**config.mk**
```make
export PLATFORM = ihp-sg13g2
export DESIGN_NAME = otl_mem_arbiter_flat
export DESIGN_NICKNAME = d
export VERILOG_FILES = /design/src/rtl/otl_mem_arbiter_if.sv /design/src/rtl/otl_mem_arbiter.sv /design/src/flat_wrapper.sv
export SDC_FILE = /design/constraint.sdc
export NUM_CORES = 1
export LEC_CHECK = 0
export BUFFER_PORTS_ARGS = -buffer_cell sg13g2_buf_2
export CAP_MARGIN = 30
export CORE_MARGIN = 17
export CORE_UTILIZATION = 45
export CTS_CLUSTER_SIZE = 6
export DETAILED_ROUTE_END_ITERATION = 12
export MAX_ROUTING_LAYER = Metal4
export PLACE_DENSITY = 0.89
export RECOVER_POWER = 50
export SLEW_MARGIN = 20
export SYNTH_ARGS = -nofsm -noshare
export SYNTH_HDL_FRONTEND = slang
export SYNTH_SLANG_ARGS = --single-unit
```
**constraint.sdc**
```tcl
create_clock -name s_axi_aclk -period 1.5 [get_ports s_axi_aclk]
set_clock_uncertainty 0.2 [all_clocks]
set_input_delay 0 -clock s_axi_aclk [delete_from_list [all_inputs] [get_ports s_axi_aclk]]
set_output_delay 0 -clock s_axi_aclk [all_outputs]
set_load 0.005 [all_outputs]
```
**src/rtl/otl_mem_arbiter_if.sv**
```systemverilog
`timescale 1ns/1ps
// ---------------------------------------------------------------------------
// otl_mem_arbiter_if
//
// Bundles every handshake and bus signal of otl_mem_arbiter:
//   - write request channel  : wr_valid, wr_ready, wr_addr, wr_data, wr_strb
//   - read request channel   : rd_valid, rd_ready, rd_addr
//   - read response channel  : rd_resp_valid, rd_resp_ready, rd_resp_data
//   - single-port RAM port   : mem_en, mem_we, mem_addr, mem_wdata, mem_be,
//                              mem_rdata
//
// Modports:
//   slave  - the arbiter itself (accepts requests, drives the RAM port)
//   master - the surroundings: the requesters and the RAM behind the arbiter
//
// Parameters:
//   ADDRW - request byte-address width
//   DATAW - data width, a multiple of 8
//   MEMAW - RAM word-address width
// ---------------------------------------------------------------------------
interface otl_mem_arbiter_if #(
   parameter int ADDRW = 32,
   parameter int DATAW = 32,
   parameter int MEMAW = 10
);

   // write request channel
   logic                 wr_valid;
   logic                 wr_ready;
   logic [ADDRW-1:0]     wr_addr;
   logic [DATAW-1:0]     wr_data;
   logic [DATAW/8-1:0]   wr_strb;

   // read request channel
   logic                 rd_valid;
   logic                 rd_ready;
   logic [ADDRW-1:0]     rd_addr;

   // read response channel
   logic                 rd_resp_valid;
   logic                 rd_resp_ready;
   logic [DATAW-1:0]     rd_resp_data;

   // RAM port
   logic                 mem_en;
   logic                 mem_we;
   logic [MEMAW-1:0]     mem_addr;
   logic [DATAW-1:0]     mem_wdata;
   logic [DATAW/8-1:0]   mem_be;
   logic [DATAW-1:0]     mem_rdata;

   modport slave (
      input  wr_valid, wr_addr, wr_data, wr_strb,
      input  rd_valid, rd_addr,
      input  rd_resp_ready,
      input  mem_rdata,
      output wr_ready, rd_ready,
      output rd_resp_valid, rd_resp_data,
      output mem_en, mem_we, mem_addr, mem_wdata, mem_be
   );

   modport master (
      output wr_valid, wr_addr, wr_data, wr_strb,
      output rd_valid, rd_addr,
      output rd_resp_ready,
      output mem_rdata,
      input  wr_ready, rd_ready,
      input  rd_resp_valid, rd_resp_data,
      input  mem_en, mem_we, mem_addr, mem_wdata, mem_be
   );

endinterface

```
**src/rtl/otl_mem_arbiter.sv**
```systemverilog
`timescale 1ns/1ps
// ---------------------------------------------------------------------------
// otl_mem_arbiter
//
// Serialises independent write and read requests from the OTL AXI-lite slave
// onto one synchronous single-port RAM (read latency 1), one access at a
// time, and holds each read result until the requester takes it.
//
// Ports:
//   s_axi_aclk     in   clock, everything on the rising edge
//   s_axi_aresetn  in   asynchronous active-low reset
//   bus            slave modport of otl_mem_arbiter_if:
//                    wr_valid/wr_ready/wr_addr/wr_data/wr_strb  write request
//                    rd_valid/rd_ready/rd_addr                  read request
//                    rd_resp_valid/rd_resp_ready/rd_resp_data   read response
//                    mem_en/mem_we/mem_addr/mem_wdata/mem_be    RAM command
//                    mem_rdata                                  RAM read data
//
// Parameters:
//   ADDRW (32) byte-address width, DATAW (32) data width, MEMAW (10) RAM
//   word-address width. mem_addr is the word index taken from the byte
//   address; bits above and below that range are ignored silently.
//
// Configuration macro:
//   OTL_MEM_ARB_WPRIO_EN  when defined, a write always wins a simultaneous
//                         request (reads may starve). When undefined, ties
//                         alternate round-robin via last_grant.
//
// Sequencing (E0 = accepting edge):
//   write : mem_en high E0..E1, idle again at E1, next accept at E2
//   read  : mem_en high E0..E1, RAM data captured at E2, rd_resp_valid from
//           E2 until rd_resp_ready; no request is accepted meanwhile
// ---------------------------------------------------------------------------
module otl_mem_arbiter #(
   parameter int ADDRW = 32,
   parameter int DATAW = 32,
   parameter int MEMAW = 10
) (
   input  logic              s_axi_aclk,
   input  logic              s_axi_aresetn,
   otl_mem_arbiter_if.slave  bus
);

   localparam int BYTEW = DATAW / 8;
   localparam int OFFW  = $clog2(BYTEW);

`ifdef OTL_MEM_ARB_WPRIO_EN
   localparam bit WPRIO_EN = 1'b1;
`else
   localparam bit WPRIO_EN = 1'b0;
`endif

   typedef enum logic [2:0] {
      IDLE,
      WR,
      RD,
      RDLAT,
      RESP
   } state_t;

   typedef enum logic {
      GNT_WRITE,
      GNT_READ
   } grant_t;

   state_t             state;
   grant_t             last_grant;

   logic               mem_en_q;
   logic               mem_we_q;
   logic [MEMAW-1:0]   mem_addr_q;
   logic [DATAW-1:0]   mem_wdata_q;
   logic [BYTEW-1:0]   mem_be_q;
   logic               rd_resp_valid_q;
   logic [DATAW-1:0]   rd_resp_data_q;

   logic               write_wins_tie;
   logic               grant_wr;
   logic               grant_rd;

   logic [MEMAW-1:0]   wr_word;
   logic [MEMAW-1:0]   rd_word;

   // Only the word-index bits of the byte addresses reach the RAM; the rest
   // are folded here so they are visibly consumed.
   logic               unused_addr_bits;

   assign wr_word          = bus.wr_addr[MEMAW+OFFW-1:OFFW];
   assign rd_word          = bus.rd_addr[MEMAW+OFFW-1:OFFW];
   assign unused_addr_bits = ^{bus.wr_addr, bus.rd_addr};

   // -----------------------------------------------------------------------
   // Grant decision. Ready is combinational and only ever offered in IDLE,
   // and is held low while reset is asserted so both readies read 0 then.
   // -----------------------------------------------------------------------
   always_comb begin
      // NOTE: every signal assigned in this block gets a default first, so
      // no path leaves it unassigned and no latch is inferred.
      write_wins_tie = 1'b0;
      grant_wr       = 1'b0;
      grant_rd       = 1'b0;

      // With write priority the round-robin pointer is kept but overruled.
      write_wins_tie = WPRIO_EN || (last_grant == GNT_READ);

      if (s_axi_aresetn && (state == IDLE)) begin
         grant_wr = bus.wr_valid && (!bus.rd_valid || write_wins_tie);
         grant_rd = bus.rd_valid && !grant_wr;
      end
   end

   assign bus.wr_ready = grant_wr;
   assign bus.rd_ready = grant_rd;

   // -----------------------------------------------------------------------
   // Sequencer: one FSM, all outputs registered.
   // -----------------------------------------------------------------------
   always_ff @(posedge s_axi_aclk or negedge s_axi_aresetn) begin
      if (!s_axi_aresetn) begin
         state           <= IDLE;
         last_grant      <= GNT_READ;
         mem_en_q        <= 1'b0;
         mem_we_q        <= 1'b0;
         mem_addr_q      <= '0;
         mem_wdata_q     <= '0;
         mem_be_q        <= '0;
         rd_resp_valid_q <= 1'b0;
         rd_resp_data_q  <= '0;
      end else begin
         // NOTE: sequential state uses non-blocking assignments so every
         // register samples the pre-edge values, whatever the statement order.
         case (state)
            IDLE: begin
               if (grant_wr) begin
                  state       <= WR;
                  last_grant  <= GNT_WRITE;
                  mem_en_q    <= 1'b1;
                  mem_we_q    <= 1'b1;
                  mem_addr_q  <= wr_word;
                  mem_wdata_q <= bus.wr_data;
                  mem_be_q    <= bus.wr_strb;
               end else if (grant_rd) begin
                  // Write data and strobes keep their previous values.
                  state      <= RD;
                  last_grant <= GNT_READ;
                  mem_en_q   <= 1'b1;
                  mem_we_q   <= 1'b0;
                  mem_addr_q <= rd_word;
               end
            end

            WR: begin
               mem_en_q <= 1'b0;
               state    <= IDLE;
            end

            RD: begin
               mem_en_q <= 1'b0;
               state    <= RDLAT;
            end

            // The RAM presents the word during this cycle (latency 1).
            RDLAT: begin
               rd_resp_data_q  <= bus.mem_rdata;
               rd_resp_valid_q <= 1'b1;
               state           <= RESP;
            end

            // Response data stays put until it is taken; requests wait.
            RESP: begin
               if (bus.rd_resp_ready) begin
                  rd_resp_valid_q <= 1'b0;
                  state           <= IDLE;
               end
            end

            default: begin
               mem_en_q        <= 1'b0;
               rd_resp_valid_q <= 1'b0;
               state           <= IDLE;
            end
         endcase
      end
   end

   assign bus.mem_en        = mem_en_q;
   assign bus.mem_we        = mem_we_q;
   assign bus.mem_addr      = mem_addr_q;
   assign bus.mem_wdata     = mem_wdata_q;
   assign bus.mem_be        = mem_be_q;
   assign bus.rd_resp_valid = rd_resp_valid_q;
   assign bus.rd_resp_data  = rd_resp_data_q;

endmodule

```
**src/flat_wrapper.sv**
```systemverilog
// flat-port wrapper written by rule: the top's interface ports become plain ports
module otl_mem_arbiter_flat 
#(
   parameter int ADDRW = 32,
   parameter int DATAW = 32,
   parameter int MEMAW = 10
)
  (s_axi_aclk, s_axi_aresetn, bus_wr_valid, bus_wr_addr, bus_wr_data, bus_wr_strb, bus_rd_valid, bus_rd_addr, bus_rd_resp_ready, bus_mem_rdata, bus_wr_ready, bus_rd_ready, bus_rd_resp_valid, bus_rd_resp_data, bus_mem_en, bus_mem_we, bus_mem_addr, bus_mem_wdata, bus_mem_be);
  otl_mem_arbiter_if #(.ADDRW(ADDRW), .DATAW(DATAW), .MEMAW(MEMAW)) bus_i ();
  input  logic s_axi_aclk;
  input  logic s_axi_aresetn;
  input wire logic [$bits(bus_i.wr_valid)-1:0] bus_wr_valid;
  input wire logic [$bits(bus_i.wr_addr)-1:0] bus_wr_addr;
  input wire logic [$bits(bus_i.wr_data)-1:0] bus_wr_data;
  input wire logic [$bits(bus_i.wr_strb)-1:0] bus_wr_strb;
  input wire logic [$bits(bus_i.rd_valid)-1:0] bus_rd_valid;
  input wire logic [$bits(bus_i.rd_addr)-1:0] bus_rd_addr;
  input wire logic [$bits(bus_i.rd_resp_ready)-1:0] bus_rd_resp_ready;
  input wire logic [$bits(bus_i.mem_rdata)-1:0] bus_mem_rdata;
  output wire logic [$bits(bus_i.wr_ready)-1:0] bus_wr_ready;
  output wire logic [$bits(bus_i.rd_ready)-1:0] bus_rd_ready;
  output wire logic [$bits(bus_i.rd_resp_valid)-1:0] bus_rd_resp_valid;
  output wire logic [$bits(bus_i.rd_resp_data)-1:0] bus_rd_resp_data;
  output wire logic [$bits(bus_i.mem_en)-1:0] bus_mem_en;
  output wire logic [$bits(bus_i.mem_we)-1:0] bus_mem_we;
  output wire logic [$bits(bus_i.mem_addr)-1:0] bus_mem_addr;
  output wire logic [$bits(bus_i.mem_wdata)-1:0] bus_mem_wdata;
  output wire logic [$bits(bus_i.mem_be)-1:0] bus_mem_be;
  assign bus_i.wr_valid = bus_wr_valid;
  assign bus_i.wr_addr = bus_wr_addr;
  assign bus_i.wr_data = bus_wr_data;
  assign bus_i.wr_strb = bus_wr_strb;
  assign bus_i.rd_valid = bus_rd_valid;
  assign bus_i.rd_addr = bus_rd_addr;
  assign bus_i.rd_resp_ready = bus_rd_resp_ready;
  assign bus_i.mem_rdata = bus_mem_rdata;
  assign bus_wr_ready = bus_i.wr_ready;
  assign bus_rd_ready = bus_i.rd_ready;
  assign bus_rd_resp_valid = bus_i.rd_resp_valid;
  assign bus_rd_resp_data = bus_i.rd_resp_data;
  assign bus_mem_en = bus_i.mem_en;
  assign bus_mem_we = bus_i.mem_we;
  assign bus_mem_addr = bus_i.mem_addr;
  assign bus_mem_wdata = bus_i.mem_wdata;
  assign bus_mem_be = bus_i.mem_be;
  otl_mem_arbiter #(.ADDRW(ADDRW), .DATAW(DATAW), .MEMAW(MEMAW)) u_core (.s_axi_aclk(s_axi_aclk), .s_axi_aresetn(s_axi_aresetn), .bus(bus_i));
endmodule
```
==> impl_metrics.tcl, run 1 <==
set metrics [dict create \
    run_status "finished, violations left" \
    violations_in_the_final_reports "max-fanout violations" \
    antenna_cells_inserted 0 \
    antenna_violations_before_repair 0 \
    slew_headroom 0.848 \
    dieWidth_um 151 \
    vias_per_cell 5.58 \
    post_synth_instance_area_mm2 0.00618 \
    route.detailed.wl_per_inst_um 30.9 \
    max_freq_mhz 714 \
    synth_fp_nets 373 \
    largest_family_of_logic_cells_by_synthesized_area "multiplexers" \
    hold_path_startpoint "bus_wr_data[6]" \
    cts_inserted_buffers 17 \
    power.ir.vdd_worst_v 0.0109 \
    crit-reg2reg-launch "u_core.state[0]$_DFFE_PN0P_" \
    worstSetupStartpoint "u_core.state[0]$_DFFE_PN0P_" \
    gp_congestion 0.731 \
    chipHeight_um 151 \
    yosys_warnings 1 \
    max_cap_viol_count 0 \
    static_leakage_nw 309 \
    routed-via-count 3120 \
    max_slew.worst_pin.slew_ns 0.382 \
    power_density_mw_per_mm2 867 \
    area_delta_synth_final_pct 59.7 \
    avgSynthCellArea_um2 26.2 \
    setup.worst_path.end_class "flop" \
    rsz_0062_raised_after_global_routing "no" \
    worst_slack_ns 0.100 \
    post-route-cell-area_mm2 0.00987 \
    design.portCount 220 \
    clkSlewWorstSetupHoldPaths_ns 0.03 \
    fillerInstances 538 \
    hold_path.class "primary input to flop" \
    synth_xor_area_frac 0 \
    synth_cells 236 \
    overflow 0 \
    htree_levels 4 \
    latest_clock_arrival_within_the_worst_skew_pair_ns 0.33 \
    dpl_worst_slack_ns 0.104 \
    cp_max_fo 8 \
    detail_route.iter0.violations 214 \
    finalHoldViolCount 0 \
    primary_flip_flop_cell_chosen_by_synthesis_mapping "sg13g2_dfrbpq_1" \
    finalSetupTns_ns 0 \
    ys_seq_area_frac 0.674 \
    synth_cell_types 20 \
    grt_pass1_vias 3196 \
    nWellTaps 0 \
    total_detailed_routing_wirelength_um 17300 \
    track_usage 0.141 \
    placement.io_buffers 175 \
    fin_nets 687 \
    fraction_of_the_mapped_netlist_area_in_simple_logic_gates 0.0634 \
    timing.final.setup_violations 0 \
    clock_tree.buffer_depth 2 \
    layout-drive-gt1-share 0.222 \
    synth.largest_area_cell "sg13g2_dfrbpq_1" \
    synth_top_cell_area_share 0.674 \
    critPathArrivalTime_ns 1.41 \
    synth-seq-cells 85 \
    netlist_top_cells_area "sg13g2_dfrbpq_1 67%, sg13g2_mux2_1 20%, sg13g2_nand3b_1 2.3%, sg13g2_a21oi_1 1.8%, sg13g2_o21ai_1 1.6%" \
    max_slew_violation_total_from_the_final_report 0 \
    synthMuxAreaShare 0.200 \
    timing.setup.critical_path_class "flop to flop" \
    worst_setup_start_kind "flop" \
    placeableCoreArea_mm2 0.0132 \
    area_of_the_multi_input_gates_mm2 0.00188 \
    post-route-period-util 0.933 \
    clock_tree_from_tritoncts "built" \
    floorplan.rows 30 \
    global_route_wire_length_before_repair_um 25100 \
    grt_max_degree 17 \
    clkSinkCount 85 \
    initial_core_util 0.467 \
    drc 0 \
    power_mw 8.56 \
    antenna_left 0 \
    place_hpwl_um 11400 \
    timing.critical_path.required_ns 1.51 \
    die_area_mm2 0.0229 \
    fraction_of_the_mapped_netlist_area_in_compound_gates 0.0399 \
    final.min_clock_period_ns 1.40 \
    sequential_cell_area_mm2 0.00417 \
    cts_root_buf "sg13g2_buf_4" \
    postPlaceCellArea_mm2 0.00796 \
    drtPass1Iterations 4 \
    fin_hold_ws_ns 0.0235 \
    pins_over_their_fanout_limit 1 \
]
-- synthesized netlist by cell type, types with 2 or more instances --
cell,count
sg13g2_a21o_1,3
sg13g2_or2_1,2
sg13g2_nor2_1,13
sg13g2_dfrbpq_1,85
sg13g2_nand2_1,7
sg13g2_buf_8,2
sg13g2_a21oi_1,12
sg13g2_inv_1,2
sg13g2_buf_2,2
sg13g2_o21ai_1,11
sg13g2_nand3b_1,11
sg13g2_mux2_1,68
sg13g2_buf_1,9
sg13g2_nor3_1,3
-- where the power goes --
group          total [mW]  internal, mW  switching, mW
Clock                1.41         0.825          0.585
Combinational        2.17          1.27          0.894
Sequential           4.98          4.58          0.399
-- final timing paths --
check,depth (start not counted),slack [ns],endpoint
worst max-delay path,6,0.10,u_core.bus.mem_addr[0]$_DFFE_PN0P_
worst max register to register,6,0.10,u_core.bus.mem_addr[0]$_DFFE_PN0P_
max in group asynchronous,5,0.32,u_core.bus.rd_resp_data[18]$_DFFE_PN0P_
worst min register to register,1,0.09,u_core.state[1]$_DFFE_PN0P_
worst min-delay path,3,0.02,u_core.bus.mem_wdata[6]$_DFFE_PN0P_
min in group asynchronous,3,0.23,u_core.bus.mem_addr[4]$_DFFE_PN0P_
-- state kept, by name, summed over array words and instances (netlist names) --
name and cells:
u_core.bus.mem_addr 10, u_core.bus.mem_en 1, u_core.bus.mem_be 4, u_core.bus.rd_resp_data 32, u_core.state 3, u_core.bus.mem_we 1
u_core.bus.rd_resp_valid 1, u_core.last_grant 1, u_core.bus.mem_wdata 32
-- routing by layer --
layer   up-vias  share of wire  GRT usage  wire length (µm)
Metal2     1484           0.58      0.282              9990
Metal5        -              0          -                 0
Metal4        0          0.037    0.00386               632
Metal3      101           0.38      0.137              6640
Metal1     1535              -          -                 -
-- layout make-up --
type	count	area share
flip-flops and latches	85	0.422
repair buffers	308	0.340
multi-input cells	136	0.191
clock buffers	17	0.0397
clock inverters	11	0.00607
inverters	2	0.00110
-- worst max-delay path, cell delays in order, from the launching register on --
cell	delay (ns)
sg13g2_dfrbpq_2	0.20
sg13g2_or2_1	0.12
sg13g2_buf_1	0.11
sg13g2_nor4_1	0.34
sg13g2_buf_8	0.18
sg13g2_nor2_1	0.06
sg13g2_a21oi_1	0.07
-- cell usage in the layout, fill, tap and decap left out, types with 2 or more instances in the layout --
cell / instances
sg13g2_nand2_1: 6
sg13g2_inv_1: 13
sg13g2_nand3b_1: 11
sg13g2_o21ai_1: 11
sg13g2_nor3_1: 2
sg13g2_dfrbpq_1: 83
sg13g2_buf_8: 20
sg13g2_nor2_1: 13
sg13g2_a21oi_1: 12
sg13g2_a21o_1: 3
sg13g2_buf_4: 2
sg13g2_buf_2: 97
sg13g2_buf_1: 110
sg13g2_or2_1: 2
sg13g2_mux2_1: 68
sg13g2_dfrbpq_2: 2
sg13g2_dlygate4sd3_1: 96
-- what timing repair did --
| action | 4_1_cts | 5_1_grt |
|---|---|---|
| hold endpoints to repair | 96 | 3 |
| setup buffers | 1 | 1 |
| setup endpoints to repair | 1 | 2 |
| gates resized for setup | 0 | 5 |
| pin swaps | 1 | 1 |
| hold buffers | 93 | 3 |
-- metrics by stage --
stage          std cells  utilization
2_1_floorplan        236            -
3_3_place_gp         433        0.602
3_5_place_dp         433        0.602
4_1_cts              555        0.751
5_1_grt              559        0.746
6_report             559        0.746
-- cells by family (layout without fill, tap and decap cells) --
family          Yosys count  after routing
compound gates           26             26
buf+inv                  15            338
flops                    85             85
mux                      68             68
simple gates             42             42
Power figures use the tool's default switching activity.
==> run 2: changes to the inputs <==
- clock period: 1.5 -> 1.3 ns (I/O delays scaled with it)
==> run 2 against run 1 <==
Against the previous run:
- the run ends with max-fanout violations, negative setup slack unresolved
- first-iteration DRC count rose by 33%
- setup slack got worse by 0.18 ns
- hold slack improved by 0.0024 ns
- power rose by 19%
- flip-flop and latch count did not move
==> impl_metrics.tcl, run 2 (synthesis gave the netlist of run 1 again) <==
set metrics [dict create \
    drtPass1Iterations 4 \
    critical_path.n_buffers_inverters 3 \
    fin_hold_ws_ns 0.0259 \
    routed-wl-metal4_um 1250 \
    violations_in_the_final_reports "max-fanout violations, negative setup slack" \
    antenna_violations_before_repair 0 \
    slew_headroom 0.906 \
    run_status "finished, violations left" \
    timing.critical_path.required_ns 1.28 \
    routed-via-count 3301 \
    latest_clock_arrival_within_the_worst_skew_pair_ns 0.33 \
    clkSinkCount 85 \
    power.ir.vdd_worst_v 0.0112 \
    critical_path.slowest_cell "sg13g2_dfrbpq_1" \
    dp_cells 435 \
    worst_setup_start_kind "flop" \
    setup.worst_path.end_class "flop" \
    final.min_clock_period_ns 1.38 \
    overflow 0 \
    comb_power_share 0.275 \
    cts_inserted_buffers 17 \
    vias_per_cell 5.74 \
    floorplan.rows 30 \
    antenna_left 0 \
    die_area_mm2 0.0229 \
    placeableCoreArea_mm2 0.0132 \
    p_int_mw 7.89 \
    fin_nets 703 \
    area_delta_synth_final_pct 65.6 \
    timing.final.setup_violations 19 \
    max_freq_mhz 725 \
    worst_slack_ns -0.0797 \
    post-route-period-util 1.06 \
    hold_path.class "primary input to async pin" \
    cp_max_fo 8 \
    cts_root_buf "sg13g2_buf_4" \
    finalNonFillerCells 575 \
    route.detailed.wl_per_inst_um 34.3 \
    clkSlewWorstSetupHoldPaths_ns 0.04 \
    grt_pass1_vias 3338 \
    max_slew_violation_total_from_the_final_report 0 \
    placement.io_buffers 175 \
    global_route_wire_length_before_repair_um 27100 \
    initial_core_util 0.467 \
    nWellTaps 0 \
    p_sw_mw 2.34 \
    sequentialPowerShare 0.564 \
    layout-drive-gt1-share 0.275 \
    clock_tree.buffer_depth 2 \
    rsz_0062_raised_after_global_routing "yes" \
    metal3WireLength_um 7200 \
    part_of_the_total_power_dissipated_in_the_clock_network 0.161 \
    antenna_cells_inserted 0 \
    static_leakage_nw 301 \
    timing.critical_path.cells "nand2_1, nand2_2, buf_2, buf_1, buf_1, o21ai_1, a21oi_1" \
    clock_tree_from_tritoncts "built" \
    sum_of_routed_wire_segments_on_metal2_um 11300 \
    place_hpwl_um 11500 \
    max_slew.worst_pin.slew_ns 0.235 \
    maximum_cell_stage_delay_along_the_critical_path_ns 0.20 \
    max_cap_viol_count 0 \
    timing.setup.critical_path_class "flop to flop" \
    chipHeight_um 151 \
    layout_common_cells "123 x sg13g2_buf_2, 101 x sg13g2_dlygate4sd3_1, 88 x sg13g2_buf_1" \
    power_density_mw_per_mm2 999 \
    final_common_cell "sg13g2_buf_2" \
    pins_over_their_fanout_limit 1 \
    track_usage 0.154 \
    cpLargestDelayFamily "buffers and inverters" \
    drc 0 \
    htree_levels 4 \
    grt_max_degree 17 \
    finalHoldViolCount 0 \
    total_detailed_routing_wirelength_um 19700 \
    critPathArrivalTime_ns 1.36 \
    critPathMostFrequentCell "sg13g2_buf_1" \
    gp_congestion 0.729 \
    switching_share 0.229 \
    detail_route.iter0.violations 285 \
    design.portCount 220 \
    dieWidth_um 151 \
]
==> run 2: cell types whose count changed in the layout (fill, tap and decap cells not counted) <==
cell / before / now
sg13g2_buf_4: 2 / 4
sg13g2_buf_1: 110 / 88
sg13g2_dfrbpq_2: 2 / 0
sg13g2_buf_16: 0 / 2
sg13g2_buf_2: 97 / 123
sg13g2_nand2b_2: 0 / 1
sg13g2_nor4_1: 1 / 0
sg13g2_nor4_2: 0 / 1
sg13g2_dfrbpq_1: 83 / 85
sg13g2_nand2b_1: 1 / 0
sg13g2_dlygate4sd3_1: 96 / 101
sg13g2_nand2_1: 6 / 5
sg13g2_nand2_2: 1 / 2
sg13g2_buf_8: 20 / 23
==> run 2: worst min-delay path, stage by stage <==
cell and delay [ns]:
sg13g2_buf_2 0.07, sg13g2_buf_1 0.14, sg13g2_buf_1 0.20
==> run 2: power groups by stage <==
stage / logic (mW) / registers, mW / clock network [mW]
floorplan: 1.07 / 5.70 / 0
global placement: 2.48 / 5.69 / 0
detailed placement: 2.56 / 5.73 / 0
CTS: 2.83 / 5.72 / 1.64
global route: 3.04 / 5.86 / 1.77
finish: 2.81 / 5.77 / 1.64
==> run 2: final cells by class <==
type,count,area (µm²)
sequential,85,4160
timing repair buffer,324,3700
clock inverter,11,59.9
inverter,2,10.9
clock buffer,17,392
multi-input combinational,136,1900
fill,486,2990
==> run 2: per-layer routing <==
metal | track usage | part of all wire
Metal3 | 0.145 | 0.37
Metal2 | 0.314 | 0.57
Metal5 | - | 0
Metal4 | 0.00528 | 0.063
==> run 2: timing repair <==
item / CTS / global route
endpoints found under the setup margin: 2 / 27
pin swaps: 5 / 5
hold endpoints to repair: 95 / 15
setup buffers: 5 / 6
hold buffers: 94 / 7
resized for setup: 9 / 7
gates cloned: 0 / 0
==> run 2: worst paths after layout <==
path                                                      startpoint                                endpoint  slack, ns  depth (start not counted)
worst max register to register         u_core.last_grant$_DFFE_PN1P_      u_core.bus.mem_addr[0]$_DFFE_PN0P_      -0.08                          7
min in group s_axi_aclk                              bus_wr_data[25]    u_core.bus.mem_wdata[25]$_DFFE_PN0P_       0.03                          3
worst max-delay path                   u_core.last_grant$_DFFE_PN1P_      u_core.bus.mem_addr[0]$_DFFE_PN0P_      -0.08                          7
max in group asynchronous                              s_axi_aresetn  u_core.bus.rd_resp_data[7]$_DFFE_PN0P_       0.09                          5
worst min register to register  u_core.bus.rd_resp_valid$_DFFE_PN0P_    u_core.bus.rd_resp_valid$_DFFE_PN0P_       0.11                          2
worst min-delay path                                   s_axi_aresetn      u_core.bus.mem_addr[5]$_DFFE_PN0P_       0.03                          3
==> run 2: per-stage QoR <==
step,TNS (ns),cell area (µm²),util,worst slack [ns],total power [mW]
2_1_floorplan,0,6180,-,0.0720,6.77
3_3_place_gp,0,8030,0.607,0.0656,8.17
3_5_place_dp,0,8030,0.607,0.0523,8.30
4_1_cts,-0.0348,10200,0.768,-0.0244,10.2
5_1_grt,-1.46,10200,0.774,-0.129,10.7
6_report,-0.443,10200,0.774,-0.0797,10.2
==> run 3: changes to the inputs <==
- CORE_ASPECT_RATIO: default -> 2
==> run 3 against run 2 <==
Against the previous run:
- the flow still finishes with violations (max-fanout violations, negative setup slack)
- largest power group unchanged
- wire length decreased by 2.8%
- register-to-register slack gained 0.04 ns
- sequential share of layout area shrank 1.3 points
- non-clock buffer count rose by 1
- final cell count up 0.17%
- combinational power hardly changed
- core utilization is 1.3 points higher
- largest cell class unchanged
==> impl_metrics.tcl, run 3 (synthesis gave the netlist of run 1 again) <==
set metrics [dict create \
    postPlaceCellArea_mm2 0.00805 \
    layout-drive-gt1-share 0.283 \
    antenna_left 0 \
    max_slew.worst_pin.slew_ns 0.227 \
    hold_path.class "primary input to flop" \
    clock_tree_from_tritoncts "built" \
    antenna_cells_inserted 0 \
    placement.io_buffers 175 \
    max_slew_violation_total_from_the_final_report 0 \
    post-route-cell-area_mm2 0.0106 \
    max_freq_mhz 749 \
    timing.critical_path.required_ns 1.27 \
    worst_setup_start_kind "flop" \
    gp_congestion 0.696 \
    grt_max_degree 17 \
    dpl_worst_slack_ns -0.0111 \
    routed-wl-metal4_um 732 \
    design.portCount 220 \
    dp_cells 439 \
    static_leakage_nw 301 \
    cts_inserted_buffers 17 \
    finalNonFillerCells 576 \
    cts_root_buf "sg13g2_buf_8" \
    initial_core_util 0.460 \
    fin_nets 704 \
    critPathArrivalTime_ns 1.31 \
    violations_in_the_final_reports "max-fanout violations, negative setup slack" \
    slew_headroom 0.909 \
    fin_hold_ws_ns 0.0617 \
    floorplan.rows 43 \
    global_route_wire_length_before_repair_um 27300 \
    pins_over_their_fanout_limit 1 \
    antenna_violations_before_repair 0 \
    nWellTaps 0 \
    latest_clock_arrival_within_the_worst_skew_pair_ns 0.29 \
    clkSinkCount 85 \
    placeableCoreArea_mm2 0.0134 \
    run_status "finished, violations left" \
    fillerInstances 475 \
    post-route-period-util 1.03 \
    area_delta_synth_final_pct 70.9 \
    timing.setup.critical_path_class "flop to flop" \
    finalHoldViolCount 0 \
    overflow 0 \
    final.min_clock_period_ns 1.33 \
    metal3WireLength_um 6380 \
    drc 0 \
    dieWidth_um 117 \
    routed-via-count 3247 \
    power_density_mw_per_mm2 1070 \
    htree_levels 4 \
    max_cap_viol_count 0 \
    drtPass1Iterations 4 \
    cp_max_fo 5 \
    rsz_0062_raised_after_global_routing "yes" \
    finalSetupTns_ns -0.183 \
    clock_tree.buffer_depth 2 \
    power_mw 11.3 \
    grt_pass1_vias 3284 \
    setup.worst_path.end_class "flop" \
    worst_slack_ns -0.0348 \
    final_common_cell "sg13g2_buf_2" \
    track_usage 0.159 \
    vias_per_cell 5.64 \
    total_detailed_routing_wirelength_um 19100 \
    place_hpwl_um 11900 \
    detail_route.iter0.violations 273 \
    layout_common_cells "130 x sg13g2_buf_2, 98 x sg13g2_dlygate4sd3_1, 85 x sg13g2_buf_1, 85 x sg13g2_dfrbpq_1, 68 x sg13g2_mux2_1" \
    die_area_mm2 0.0233 \
    route.detailed.wl_per_inst_um 33.2 \
    timing.final.setup_violations 12 \
    sum_of_routed_wire_segments_on_metal2_um 12000 \
    post-route-util 0.787 \
    chipHeight_um 200 \
    clkSlewWorstSetupHoldPaths_ns 0.03 \
    power.ir.vdd_worst_v 0.00857 \
]
-- run 3: layer usage --
layer | share of wire | global-route usage | vias up
Metal1 | - | - | 1578
Metal2 | 0.63 | 0.358 | 1571
Metal3 | 0.33 | 0.126 | 98
Metal4 | 0.038 | 0.00288 | 0
Metal5 | 0 | - | -
-- run 3: cell type report --
cell class / instances / area [µm²] / share of cell area
Inverter: 2 / 10.9 / 0.00103
Multi-Input combinational cell: 136 / 1890 / 0.179
Clock buffer: 17 / 749 / 0.0710
Sequential cell: 85 / 4160 / 0.394
Timing Repair Buffer: 325 / 3690 / 0.349
Clock inverter: 11 / 59.9 / 0.00567
-- run 3: worst max-delay path, stage by stage (launching register included) --
cell and delay [ns]:
sg13g2_dfrbpq_1 0.18, sg13g2_or2_1 0.13, sg13g2_or3_1 0.16, sg13g2_nor2_2 0.12, sg13g2_buf_8 0.11, sg13g2_buf_16 0.07, sg13g2_buf_2 0.08, sg13g2_mux2_1 0.18
-- run 3: final timing paths --
| kind | start | to | cells past startpoint | slack [ns] |
|---|---|---|---|---|
| min in group asynchronous | s_axi_aresetn | u_core.bus.rd_resp_data[31]$_DFFE_PN0P_ | 3 | 0.11 |
| setup reg to reg | u_core.state[1]$_DFFE_PN0P_ | u_core.bus.mem_wdata[3]$_DFFE_PN0P_ | 7 | -0.03 |
| max in group asynchronous | s_axi_aresetn | u_core.bus.mem_wdata[13]$_DFFE_PN0P_ | 4 | 0.43 |
| hold reg to reg | u_core.bus.mem_addr[1]$_DFFE_PN0P_ | u_core.bus.mem_addr[1]$_DFFE_PN0P_ | 2 | 0.10 |
| setup / recovery | u_core.state[1]$_DFFE_PN0P_ | u_core.bus.mem_wdata[3]$_DFFE_PN0P_ | 7 | -0.03 |
| hold / removal | bus_wr_data[13] | u_core.bus.mem_wdata[13]$_DFFE_PN0P_ | 3 | 0.06 |
-- run 3: timing repair --
item,4_1_cts,5_1_grt
pin swaps,3,5
endpoints found under the setup margin,10,56
resized for setup,4,13
setup buffers,5,6
endpoints found under the hold margin,101,4
hold buffers,95,3
-- run 3: report_power, final --
| group | switching [mW] | total [mW] | internal [mW] |
|---|---|---|---|
| sequential | 0.469 | 5.76 | 5.29 |
| clock | 0.850 | 2.71 | 1.87 |
| combinational | 1.16 | 2.82 | 1.66 |
| total | 2.48 | 11.3 | 8.82 |
